**src/rtl/controle_ula.sv**
```systemverilog
// controle_ula: two-requester front end for an external combinational ALU.
// Round-robin arbitration, one-cycle execution, and a held response with an
// architectural {Z,C,S,O} flag register updated per operation class.
module controle_ula #(
  parameter int BITS_PALAVRA = 16
) (
  input  logic                    clock,
  input  logic                    reset,
  input  logic [1:0]              req_valid,
  output logic [1:0]              req_ready,
  input  logic [4:0]              req0_op,
  input  logic [4:0]              req1_op,
  input  logic [BITS_PALAVRA-1:0] req0_a,
  input  logic [BITS_PALAVRA-1:0] req0_b,
  input  logic [BITS_PALAVRA-1:0] req1_a,
  input  logic [BITS_PALAVRA-1:0] req1_b,
  output logic [4:0]              ula_controle,
  output logic [BITS_PALAVRA-1:0] ula_a,
  output logic [BITS_PALAVRA-1:0] ula_b,
  input  logic [BITS_PALAVRA-1:0] ula_resultado,
  input  logic                    ula_z,
  input  logic                    ula_c,
  input  logic                    ula_s,
  input  logic                    ula_o,
  output logic                    resp_valid,
  input  logic                    resp_ready,
  output logic                    resp_id,
  output logic [BITS_PALAVRA-1:0] resp_resultado,
  output logic                    resp_erro,
  output logic [3:0]              flags
);

  typedef enum logic [1:0] {
    OCIOSO = 2'd0,
    EXEC   = 2'd1,
    RESP   = 2'd2
  } estado_t;

  // Operation classes, decide which flags an op is allowed to touch.
  localparam logic [2:0] CL_ARIT  = 3'd0;
  localparam logic [2:0] CL_SHIFT = 3'd1;
  localparam logic [2:0] CL_LOGIC = 3'd2;
  localparam logic [2:0] CL_CONST = 3'd3;
  localparam logic [2:0] CL_INDEF = 3'd4;

  // Undefined ops are steered to the ALU as a harmless constant op.
  localparam logic [4:0] OP_SEGURO = 5'b10000;

  function automatic logic [2:0] classe_op(input logic [4:0] op);
    case (op)
      5'b00000, 5'b00001, 5'b00011,
      5'b00100, 5'b00101, 5'b00110:          classe_op = CL_ARIT;
      5'b01000, 5'b01001:                    classe_op = CL_SHIFT;
      5'b10001, 5'b10010, 5'b10100, 5'b10101,
      5'b10110, 5'b10111, 5'b11000, 5'b11001,
      5'b11010, 5'b11011, 5'b11100, 5'b11101,
      5'b11110:                              classe_op = CL_LOGIC;
      5'b10000, 5'b10011, 5'b11111:          classe_op = CL_CONST;
      default:                               classe_op = CL_INDEF;
    endcase
  endfunction

  estado_t                 estado_q, estado_d;
  logic                    ultimo_q, ultimo_d;
  logic [4:0]              op_q, op_d;
  logic [BITS_PALAVRA-1:0] a_q, a_d;
  logic [BITS_PALAVRA-1:0] b_q, b_d;
  logic                    id_q, id_d;
  logic                    resp_id_q, resp_id_d;
  logic [BITS_PALAVRA-1:0] resp_resultado_q, resp_resultado_d;
  logic                    resp_erro_q, resp_erro_d;
  logic [3:0]              flags_q, flags_d;

  logic       grant;
  logic       aceita;
  logic [2:0] classe;

  // Round-robin grant: a lone request wins outright, a tie goes to the
  // requester that was not served last.
  always_comb begin
    grant = 1'b0;
    if (req_valid == 2'b11) begin
      grant = ~ultimo_q;
    end else begin
      grant = req_valid[1];
    end
  end

  assign aceita = (estado_q == OCIOSO) && (req_valid != 2'b00);
  assign classe = classe_op(op_q);

  // State register.
  always_ff @(posedge clock or posedge reset) begin
    if (reset) begin
      estado_q <= OCIOSO;
    end else begin
      estado_q <= estado_d;
    end
  end

  // Next-state logic: accept -> one execute cycle -> hold response.
  always_comb begin
    estado_d = estado_q;
    case (estado_q)
      OCIOSO:  if (aceita) estado_d = EXEC;
      EXEC:    estado_d = RESP;
      RESP:    if (resp_ready) estado_d = OCIOSO;
      default: estado_d = OCIOSO;
    endcase
  end

  // Datapath registers: request latch, response and flag register.
  always_ff @(posedge clock or posedge reset) begin
    if (reset) begin
      ultimo_q         <= 1'b1;
      op_q             <= '0;
      a_q              <= '0;
      b_q              <= '0;
      id_q             <= 1'b0;
      resp_id_q        <= 1'b0;
      resp_resultado_q <= '0;
      resp_erro_q      <= 1'b0;
      flags_q          <= 4'b0000;
    end else begin
      ultimo_q         <= ultimo_d;
      op_q             <= op_d;
      a_q              <= a_d;
      b_q              <= b_d;
      id_q             <= id_d;
      resp_id_q        <= resp_id_d;
      resp_resultado_q <= resp_resultado_d;
      resp_erro_q      <= resp_erro_d;
      flags_q          <= flags_d;
    end
  end

  // Next values for the datapath: latch on acceptance, capture in EXEC.
  always_comb begin
    ultimo_d         = ultimo_q;
    op_d             = op_q;
    a_d              = a_q;
    b_d              = b_q;
    id_d             = id_q;
    resp_id_d        = resp_id_q;
    resp_resultado_d = resp_resultado_q;
    resp_erro_d      = resp_erro_q;
    flags_d          = flags_q;

    if (aceita) begin
      ultimo_d = grant;
      id_d     = grant;
      op_d     = grant ? req1_op : req0_op;
      a_d      = grant ? req1_a  : req0_a;
      b_d      = grant ? req1_b  : req0_b;
    end

    if (estado_q == EXEC) begin
      resp_id_d = id_q;
      if (classe == CL_INDEF) begin
        resp_resultado_d = '0;
        resp_erro_d      = 1'b1;
      end else begin
        resp_resultado_d = ula_resultado;
        resp_erro_d      = 1'b0;
      end
      case (classe)
        CL_ARIT:  flags_d = {ula_z, ula_c, ula_s, ula_o};
        CL_SHIFT: flags_d = {ula_z, ula_c, ula_s, flags_q[0]};
        CL_LOGIC: flags_d = {ula_z, flags_q[2], ula_s, flags_q[0]};
        default:  flags_d = flags_q;
      endcase
    end
  end

  // Outputs: handshake strobes and the ALU drive, which is quiet outside EXEC.
  always_comb begin
    req_ready    = 2'b00;
    resp_valid   = 1'b0;
    ula_controle = '0;
    ula_a        = '0;
    ula_b        = '0;
    case (estado_q)
      OCIOSO: begin
        if (!reset) begin
          req_ready = req_valid & (grant ? 2'b10 : 2'b01);
        end
      end
      EXEC: begin
        ula_controle = (classe == CL_INDEF) ? OP_SEGURO : op_q;
        ula_a        = a_q;
        ula_b        = b_q;
      end
      RESP: begin
        resp_valid = 1'b1;
      end
      default: begin
        req_ready = 2'b00;
      end
    endcase
  end

  assign resp_id        = resp_id_q;
  assign resp_resultado = resp_resultado_q;
  assign resp_erro      = resp_erro_q;
  assign flags          = flags_q;

endmodule

```
**config.mk**
```make
export PLATFORM = asap7
export DESIGN_NAME = controle_ula
export DESIGN_NICKNAME = d
export VERILOG_FILES = /design/src/rtl/controle_ula.sv
export SDC_FILE = /design/constraint.sdc
export NUM_CORES = 1
export LEC_CHECK = 0
export ABC_CLOCK_PERIOD_IN_PS = 905
export BUFFER_PORTS_ARGS = -buffer_cell BUFx2_ASAP7_75t_R
export CAP_MARGIN = 20
export CORE_UTILIZATION = 55
export CORNER = TC
export DETAILED_ROUTE_END_ITERATION = 10
export GPL_TIMING_DRIVEN = 0
export MAX_ROUTING_LAYER = M5
export PLACE_DENSITY = 0.95
export SYNTH_ARGS = -nofsm -noshare
export SYNTH_HDL_FRONTEND = slang
export SYNTH_SLANG_ARGS = --single-unit
```
**constraint.sdc**
```tcl
# times in ps, capacitances in fF
create_clock -name clock -period 905 [get_ports clock]
set_input_delay 181 -clock clock [delete_from_list [all_inputs] [get_ports clock]]
set_output_delay 181 -clock clock [all_outputs]
set_load 1 [all_outputs]
```
==> run summary, run 1 <==
Sequential Area = 23.9 µm²
multi-input logic area = 25.9 µm²
critical path peak fanout = 10
CTS resizes = 0
M4 wire length = 208 µm
Die X-Extent = 11.9 µm
Power Dens Cells = 6810 nW/µm²
worst setup path startpoint = req_valid[1]
FF-to-FF path depth = 6
# diodes = 0
Crit. End Element = output port
IO buf count = 160
vias in the first global route = 4430
syn_area_per_cell = 0.154 µm²
placed cell count = 649
critical path class = in2out
post-synthesis cell area = 54.4 µm²
total die area = 143 µm²
final cell count without fillers = 665
maximum clock frequency = 1870 MHz
Post-Syn Instances = 353
Via density = 6.68
clk buf depth = 2
DR pass1 iterations = 4
Starting DRT DRC Count = 104
# IOs = 161
global-route wire length before repair = 2120 µm
Num CTS Buffers = 9
worst r2r src = estado_q[1]$_DFFE_PP0P_
HP Class = reg2reg
critical path arrival = 354 ps
GRT overflow = 0
Layout Nets = 687
synth unique cells = 30
end of the critical path = req_ready[1]
setup TNS = 0 ps
Clk pin slew, worst setup/hold paths = 34 ps
Clock Latency Late Sink = 65 ps
WL M2 = 428 µm
CTS tree = done
hold buffers post-CTS = 0
total clock sinks = 63
largest net degree at the start of global routing = 31
Die H = 11.9 µm
row cnt = 36
gr usage total = 15.5%
CP Launch Type = primary input
worst vdd ir = 2.94 mV
P&R area growth vs syn = 34.1%
share of layout cells above drive strength 1 = 46.9%
Hold Crit Start = id_q$_DFFE_PP0P_
HPWL after detailed placement = 1090 µm
Worst-Margin Slew = 85.3 ps
antenna-violating nets left = 0
drt wl/cell = 2.02 µm
max_slew headroom = 73.3%
final hold violations = 0
commonest cells after routing, fill and taps aside = BUFx2, DFFASRHQNx1, TIEHIx1, AOI21x1
gpl congestion = 0.577
CTS Root Cell = BUFx2
DRC viols = 0
setup violators final = 0
Reg2Reg Capture Point = b_q[0]$_DFFE_PP0P_
routed length on M3 = 620 µm
Synth Warn # = 1
Critical Path RT = 724 ps
Post-Route Utilization = 75.9%
Fill cells = 499
Reg2Reg Setup Slack = 631 ps
RSZ-0062 raised after global routing = no
final WL = 1350 µm
Core Area = 96.1 µm²
Vias = 4445
sequential-to-total area share from yosys stat = 43.9%
Initial Util = 56.6%
Final Cycle Share = 59.1%
skew final = 6.36 ps
Leakage = 0.0489 µW
status = finished, final reports clean
Slew Limit Fails = 0
Yosys reg bits = 63
Max-Cap Viols = 0
Setup Fix Bufs, Post-CTS = 0
depth of the CTS H-tree = 3
commonest non-fill, non-tap cell in the layout = BUFx2
crit path time final = 535 ps
==> sequential cells by signal, summed over array words and instances, names as in the netlist, 2 cells and up <==
| name | count |
|---|---|
| flags | 4 |
| b_q | 16 |
| resp_resultado | 16 |
| op_q | 5 |
| a_q | 16 |
| estado_q | 2 |
==> power by group <==
part / internal [µW] / switching (µW) / total (µW) / leakage, µW
clock network: 22.1 / 31.7 / 53.9 / 0.00165
registers: 143 / 28.5 / 172 / 0.0113
logic: 122 / 149 / 272 / 0.0359
==> per-stage QoR <==
step                      power (µW)  hold WS [ps]  cell area (µm²)  setup WS [ps]
after floorplan                  373          56.2             57.1            271
after global placement           439          58.0             70.9            184
after detailed placement         446          59.9             71.5            372
after CTS                        497          57.9             72.9            372
after global routing             516          60.4             72.9            363
final                            497          57.4             72.9            370
==> Yosys cell counts, drive strengths merged <==
| cell | count | area [µm²] |
|---|---|---|
| DFFASRHQN | 63 | 23.9 |
| AOI21 | 39 | 4.55 |
| BUF | 38 | 3.30 |
| NOR2 | 38 | 3.32 |
| OA211 | 38 | 4.43 |
| AOI211 | 37 | 6.47 |
| INV | 30 | 1.31 |
| AO21 | 18 | 1.71 |
| AND3 | 17 | 1.49 |
| OA21 | 6 | 0.612 |
| NAND2 | 5 | 0.496 |
| AND4 | 4 | 0.408 |
| OAI21 | 4 | 0.467 |
| OR2 | 3 | 0.262 |
| AND2 | 2 | 0.175 |
| OR5 | 2 | 0.233 |
| XOR2 | 2 | 0.335 |
| AO221 | 1 | 0.146 |
| AO22 | 1 | 0.131 |
| AOI221 | 1 | 0.204 |
| NAND3 | 1 | 0.160 |
| OR4 | 1 | 0.102 |
| TIEHI | 1 | 0.0437 |
| XNOR2 | 1 | 0.160 |
==> area by class of cell <==
cell class / count / share of cell area, %
buffer: 38 / 4.52
clock buffer: 12 / 1.56
clock inverter: 4 / 0.440
inverter: 30 / 1.82
multi-input combinational: 221 / 35.5
sequential: 63 / 32.7
tap: 72 / 2.88
tie: 63 / 3.78
timing repair buffer: 162 / 16.8
==> worst min-delay path by stage <==
stage	endpoint	slack [ps]	cells past startpoint
after floorplan	flags[2]$_DFFE_PP0P_	56	1
after global placement	flags[2]$_DFFE_PP0P_	58	1
after detailed placement	id_q$_DFFE_PP0P_	60	1
after CTS	id_q$_DFFE_PP0P_	58	1
after global routing	b_q[6]$_DFFE_PP0P_	60	1
final	id_q$_DFFE_PP0P_	57	1
==> logic make-up after synthesis <==
group	share of synthesized area, %
AOI/OAI and AO/OA	34.4
and+or+nand+nor	12.2
buffers and inverters	8.47
DFF	43.9
xor gates and xnor gates	0.911
other	0.0804
==> layer usage <==
| metal | vias up | GRT usage, % | part of all wire (%) |
|---|---|---|---|
| M7 | - | - | 0 |
| M6 | 0 | - | 0 |
| M5 | 0 | 4.85 | 6.5 |
| M4 | 74 | 6.07 | 15 |
| M3 | 355 | 22.5 | 46 |
| M2 | 2358 | 25.4 | 32 |
| M1 | 1658 | - | - |
==> critical path, stage by stage <==
cell     delay (ps)
BUFx2            18
BUFx2            32
OAI21x1          22
BUFx2            40
INVx1            15
AND3x1           25
BUFx2            20
Note: power is estimated with default switching activity, not from simulation.
==> inputs of run 2 (changes only) <==
==> config.mk (replaced) <==
export PLATFORM = asap7
export DESIGN_NAME = controle_ula
export DESIGN_NICKNAME = d
export VERILOG_FILES = /design/src/rtl/controle_ula.sv
export SDC_FILE = /design/constraint.sdc
export NUM_CORES = 1
export LEC_CHECK = 0
export ABC_CLOCK_PERIOD_IN_PS = 510
export BUFFER_PORTS_ARGS = -buffer_cell BUFx2_ASAP7_75t_R
export CAP_MARGIN = 20
export CORE_UTILIZATION = 51
export CORNER = TC
export DETAILED_ROUTE_END_ITERATION = 10
export GPL_TIMING_DRIVEN = 0
export MAX_ROUTING_LAYER = M5
export PLACE_DENSITY = 0.92
export SYNTH_ARGS = -nofsm -noshare
export SYNTH_HDL_FRONTEND = slang
export SYNTH_SLANG_ARGS = --single-unit
==> constraint.sdc (replaced) <==
# times in ps, capacitances in fF
create_clock -name clock -period 510 [get_ports clock]
set_input_delay 102 -clock clock [delete_from_list [all_inputs] [get_ports clock]]
set_output_delay 102 -clock clock [all_outputs]
set_load 1 [all_outputs]
==> run 2 against run 1 <==
Hold slack got worse by 21 ps. Power grew 77%. Non-clock buffer count stayed put. Utilization decreased by 4.6 points. Clock power grew 77%. Register-to-register slack worse by 400 ps. Combinational power increased by 77%. Largest power group unchanged. Highest routed layer unchanged.
==> run summary, run 2 (synthesis gave the netlist of run 1 again) <==
vias in the first global route = 4410
Power Dens Cells = 12100 nW/µm²
Min Hold Slack = 36.5 ps
critical path arrival = 316 ps
gr usage total = 14.2%
DR pass1 iterations = 4
Sw Pwr = 366 µW
Reg2Reg Setup Slack = 235 ps
share of layout cells above drive strength 1 = 46.9%
Reg2Reg Capture Point = b_q[1]$_DFFE_PP0P_
IO buf count = 160
max_slew headroom = 80.2%
final hold violations = 0
CTS Root Cell = BUFx2
Vias = 4388
Clk pin slew, worst setup/hold paths = 31 ps
critical path peak fanout = 10
maximum clock frequency = 2390 MHz
global-route wire length before repair = 2120 µm
WL M2 = 435 µm
Slew Limit Fails = 0
HPWL after detailed placement = 1090 µm
crit path time final = 418 ps
GRT overflow = 0
row cnt = 37
Worst-Margin Slew = 63.5 ps
final WL = 1330 µm
# diodes = 0
Die X-Extent = 12.3 µm
CTS resizes = 0
Starting DRT DRC Count = 129
commonest cells after routing, fill and taps aside = BUFx2, DFFASRHQNx1, TIEHIx1, AOI21x1
Logic pwr share = 54.7%
Critical Path RT = 408 ps
Final Cycle Share = 81.9%
Initial Util = 53.1%
setup violators final = 0
Fill cells = 522
Leakage = 0.0490 µW
HP Class = in2async
depth of the CTS H-tree = 3
status = finished, final reports clean
Clock Latency Late Sink = 61 ps
FF-to-FF path depth = 6
total clock sinks = 63
Sequential Area = 23.9 µm²
largest net degree at the start of global routing = 33
Sw Share = 41.5%
Setup Fix Bufs, Post-CTS = 0
RSZ-0062 raised after global routing = no
antenna-violating nets left = 0
Crit. End Element = output port
gpl congestion = 0.575
skew final = 5.15 ps
# IOs = 161
Max-Cap Viols = 0
M4 wire length = 185 µm
routed length on M3 = 633 µm
DRC viols = 0
P&R area growth vs syn = 34.4%
Die H = 12.3 µm
hold buffers post-CTS = 0
Via density = 6.58
total die area = 152 µm²
Core Area = 102 µm²
Post-Route Utilization = 71.3%
critical path class = reg2out
CP Launch Type = register
Clock power frac = 10.8%
worst r2r src = estado_q[1]$_DFFE_PP0P_
Layout Nets = 687
multi-input logic area = 25.9 µm²
clk buf depth = 2
commonest non-fill, non-tap cell in the layout = BUFx2
Num CTS Buffers = 9
P_int = 515 µW
Sequential Power Share = 34.5%
CTS tree = done
drt wl/cell = 1.99 µm
worst vdd ir = 4.94 mV
## run 2: cell count changes in the layout (fill, tap and decap cells not counted), sizes merged
cell / before / now
INV: 34 / 32
BUF: 212 / 214
## run 2: worst max-delay path by stage
| stage | start | to | slack (ps) | cells after the start |
|---|---|---|---|---|
| 5_1_grt | estado_q[1]$_DFFE_PP0P_ | ula_b[13] | 77 | 5 |
| 2_1_floorplan | reset | req_ready[0] | 34 | 2 |
| 4_1_cts | op_q[2]$_DFFE_PP0P_ | ula_controle[2] | 89 | 8 |
| 3_5_place_dp | req_valid[1] | req_ready[1] | 132 | 7 |
| 6_report | op_q[2]$_DFFE_PP0P_ | ula_controle[2] | 92 | 8 |
| 3_3_place_gp | reset | req_ready[0] | -58 | 4 |
## run 2: layout make-up
class / count / share of cell area (%)
clock inverters: 2 / 0.199
inverters: 30 / 1.82
tie cells: 63 / 3.77
plain buffers: 38 / 4.51
well taps: 74 / 2.95
repair buffers: 162 / 16.8
flip-flops and latches: 63 / 32.7
multi-input cells: 221 / 35.4
clock buffers: 14 / 1.86
## run 2: layer usage
metal	global-route usage [%]	vias up	part of all wire (%)
M1	-	1658	-
M2	23.0	2338	33
M3	22.0	319	48
M4	4.71	73	14
M5	3.94	0	5.6
M6	-	0	0
M7	-	-	0
## run 2: critical path, cell delays in order, from the launching register on
cell and delay (ps):
DFFASRHQNx1 65, BUFx6f 26, XOR2x1 29, AO221x1 36
BUFx6f 23, BUFx12f 20, NAND2x2 18, NOR2x1 14
BUFx2 21
## run 2: through the flow
stage | cell area [µm²] | setup slack (ps) | setup TNS [ps] | std cells | total power, µW
detailed placement | 71.6 | 132 | 0 | 651 | 793
floorplan | 57.1 | 34.5 | 0 | 415 | 662
finish | 73.1 | 92.3 | 0 | 667 | 881
global placement | 70.9 | -58.1 | -105 | 649 | 780
global route | 73.1 | 76.8 | 0 | 667 | 916
CTS | 73.1 | 89.2 | 0 | 667 | 885
## run 2: power by group through the flow
stage               clock [µW]  sequential [µW]  combinational, µW
floorplan                    0              303                358
global placement             0              308                472
detailed placement           0              310                483
CTS                       95.8              304                484
global route               101              308                506
finish                    95.4              304                482
==> inputs of run 3 (changes only) <==
==> config.mk (replaced) <==
export PLATFORM = asap7
export DESIGN_NAME = controle_ula
export DESIGN_NICKNAME = d
export VERILOG_FILES = /design/src/rtl/controle_ula.sv
export SDC_FILE = /design/constraint.sdc
export NUM_CORES = 1
export LEC_CHECK = 0
export ABC_CLOCK_PERIOD_IN_PS = 340
export BUFFER_PORTS_ARGS = -buffer_cell BUFx2_ASAP7_75t_R
export CAP_MARGIN = 20
export CORE_UTILIZATION = 46
export CORNER = TC
export DETAILED_ROUTE_END_ITERATION = 10
export GPL_TIMING_DRIVEN = 0
export MAX_ROUTING_LAYER = M5
export PLACE_DENSITY = 0.88
export SYNTH_ARGS = -nofsm -noshare
export SYNTH_HDL_FRONTEND = slang
export SYNTH_SLANG_ARGS = --single-unit
==> constraint.sdc (replaced) <==
# times in ps, capacitances in fF
create_clock -name clock -period 340 [get_ports clock]
set_input_delay 68 -clock clock [delete_from_list [all_inputs] [get_ports clock]]
set_output_delay 68 -clock clock [all_outputs]
set_load 1 [all_outputs]
==> run 3 against run 2 <==
The flow now finishes with violations (negative setup slack). Critical path depth fell by 2. Clock skew fell by 1.3 ps. Utilization down 6.8 points. Wire length is 3.2% higher. Cell count rose by 0.90%. Clock power increased by 72%. Die area grew 9.1%. Register-to-register slack got worse by 180 ps. Hold slack worse by 8.7 ps. Worst setup slack worse by 96 ps. Via count increased by 4.0%. Largest power group unchanged.
==> run summary, run 3 (synthesis gave the netlist of run 1 again) <==
M4 usage = 5.46%
setup TNS = -13.7 ps
Num CTS Buffers = 9
critical path peak fanout = 5
Critical Path, Cell by Cell = BUFx6f -> XOR2x1 -> AO221x1 -> NAND2x2 -> NOR2x1 -> BUFx3
CTS Root Cell = BUFx4
total die area = 166 µm²
Starting DRT DRC Count = 131
area post-placement = 71.1 µm²
depth of the CTS H-tree = 3
max incr delay on CP = 62 ps
grt M2 use = 21.8%
RSZ-0062 raised after global routing = yes
maximum clock frequency = 2910 MHz
Vias = 4564
status = finished with violations
critical path arrival = 276 ps
P&R area growth vs syn = 34.8%
Die X-Extent = 12.9 µm
M4 wire length = 210 µm
fin worst setup slack = -3.74 ps
commonest non-fill, non-tap cell in the layout = BUFx2
antenna-violating nets left = 0
IO buf count = 160
Max-Cap Viols = 0
Final Cycle Share = 101%
global-route wire length before repair = 2140 µm
Critical Path RT = 272 ps
Slew Limit Fails = 0
drt wl/cell = 2.04 µm
failing checks = negative setup slack
Clk pin slew, worst setup/hold paths = 20 ps
DRC viols = 0
total design power = 1360 µW
row cnt = 39
Layout Nets = 690
Crit. End Element = output port
worst vdd ir = 8.47 mV
M3 Use GR = 18.8%
Via density = 6.78
final instance area = 73.3 µm²
# diodes = 0
final hold violations = 0
Core Area = 114 µm²
critical path's slowest cell = DFFASRHQNx1
WL M2 = 456 µm
DR pass1 iterations = 4
HP Class = in2reg
Worst-Margin Slew = 210 ps
hold buffers post-CTS = 0
skew final = 3.85 ps
critical path class = reg2out
max_slew headroom = 34.4%
commonest cells after routing, fill and taps aside = BUFx2, DFFASRHQNx1, TIEHIx1, AOI21x1
Power Dens Cells = 18500 nW/µm²
clk buf depth = 2
Initial Util = 47.8%
routed length on M3 = 620 µm
gpl congestion = 0.597
vias in the first global route = 4408
CTS tree = done
total clock sinks = 63
crit path time final = 344 ps
share of layout cells above drive strength 1 = 47.2%
final WL = 1370 µm
HPWL after detailed placement = 1090 µm
Die H = 12.9 µm
GRT overflow = 0
largest net degree at the start of global routing = 66
Leakage = 0.0491 µW
CP Launch Type = register
setup violators final = 4
busiest grt layer = M2
gr usage total = 13.3%
# IOs = 161
Clock Latency Late Sink = 62 ps
[run 3: changes by cell type in the layout (fill, tap and decap cells not counted)]
cell / before / now
NAND2x2: 1 / 2
BUFx4f: 0 / 1
BUFx2: 201 / 180
NAND2x1: 4 / 3
BUFx12f: 1 / 0
BUFx3: 3 / 19
BUFx10: 1 / 2
BUFx16f: 2 / 0
BUFx4: 0 / 9
INVx2: 1 / 0
BUFx8: 2 / 1
INVx3: 2 / 3
[run 3: area by class of cell]
type / instances / area (µm²)
clock buffers: 13 / 1.57
clock inverters: 2 / 0.146
fillers: 591 / 40.4
plain buffers: 35 / 2.99
inverters: 30 / 1.34
repair buffers: 168 / 12.4
tie cells: 63 / 2.76
well taps: 78 / 2.27
multi-input cells: 221 / 25.9
flip-flops and latches: 63 / 23.9
[run 3: final timing paths]
check | cells past startpoint | slack, ps | endpoint | from
max in group asynchronous | 2 | 197 | ultimo_q$_DFFE_PP1P_ | reset
setup / recovery | 6 | -4 | ula_controle[2] | op_q[2]$_DFFE_PP0P_
hold reg to reg | 1 | 60 | a_q[1]$_DFFE_PP0P_ | a_q[1]$_DFFE_PP0P_
min in group asynchronous | 2 | 40 | resp_resultado[3]$_DFFE_PP0P_ | reset
hold / removal | 2 | 28 | flags[0]$_DFFE_PP0P_ | ula_o
setup reg to reg | 7 | 56 | flags[3]$_DFFE_PP0P_ | op_q[2]$_DFFE_PP0P_
[run 3: stage by stage]
| step | util (%) | setup slack [ps] | cells | hold slack, ps |
|---|---|---|---|---|
| global placement | 62.5 | -21.4 | 653 | 58.4 |
| global route | 64.5 | -16.3 | 673 | 23.6 |
| CTS | 64.4 | -15.7 | 673 | 26.8 |
| floorplan | - | 47.1 | 415 | 56.2 |
| finish | 64.5 | -3.74 | 673 | 27.8 |
| detailed placement | 62.5 | -23.4 | 653 | 60.4 |
[run 3: power by group]
group,leakage (µW),switching (µW),internal (µW)
combinational,0.0357,401,335
clock,0.00215,76.9,86.8
sequential,0.0113,76.4,383
[run 3: what timing repair did]
action                                  CTS  global route
gates resized for setup                  11             3
setup buffers                             7             1
endpoints found under the setup margin   18            38
pin swaps                                 4             4
[run 3: worst max-delay path: cells and delay by family (launching register included)]
family	cells	cell delay, ps
flip-flops	1	62
XOR/XNOR	1	27
AND/OR/NAND/NOR	2	39
buffers and inverters	2	43
AO/OA/AOI/OAI	1	43
[run 3: routing by layer]
layer	up-vias	part of all wire [%]
M1	1662	-
M2	2410	33
M3	399	45
M4	93	15
M5	0	6.1
M6	0	0
M7	-	0
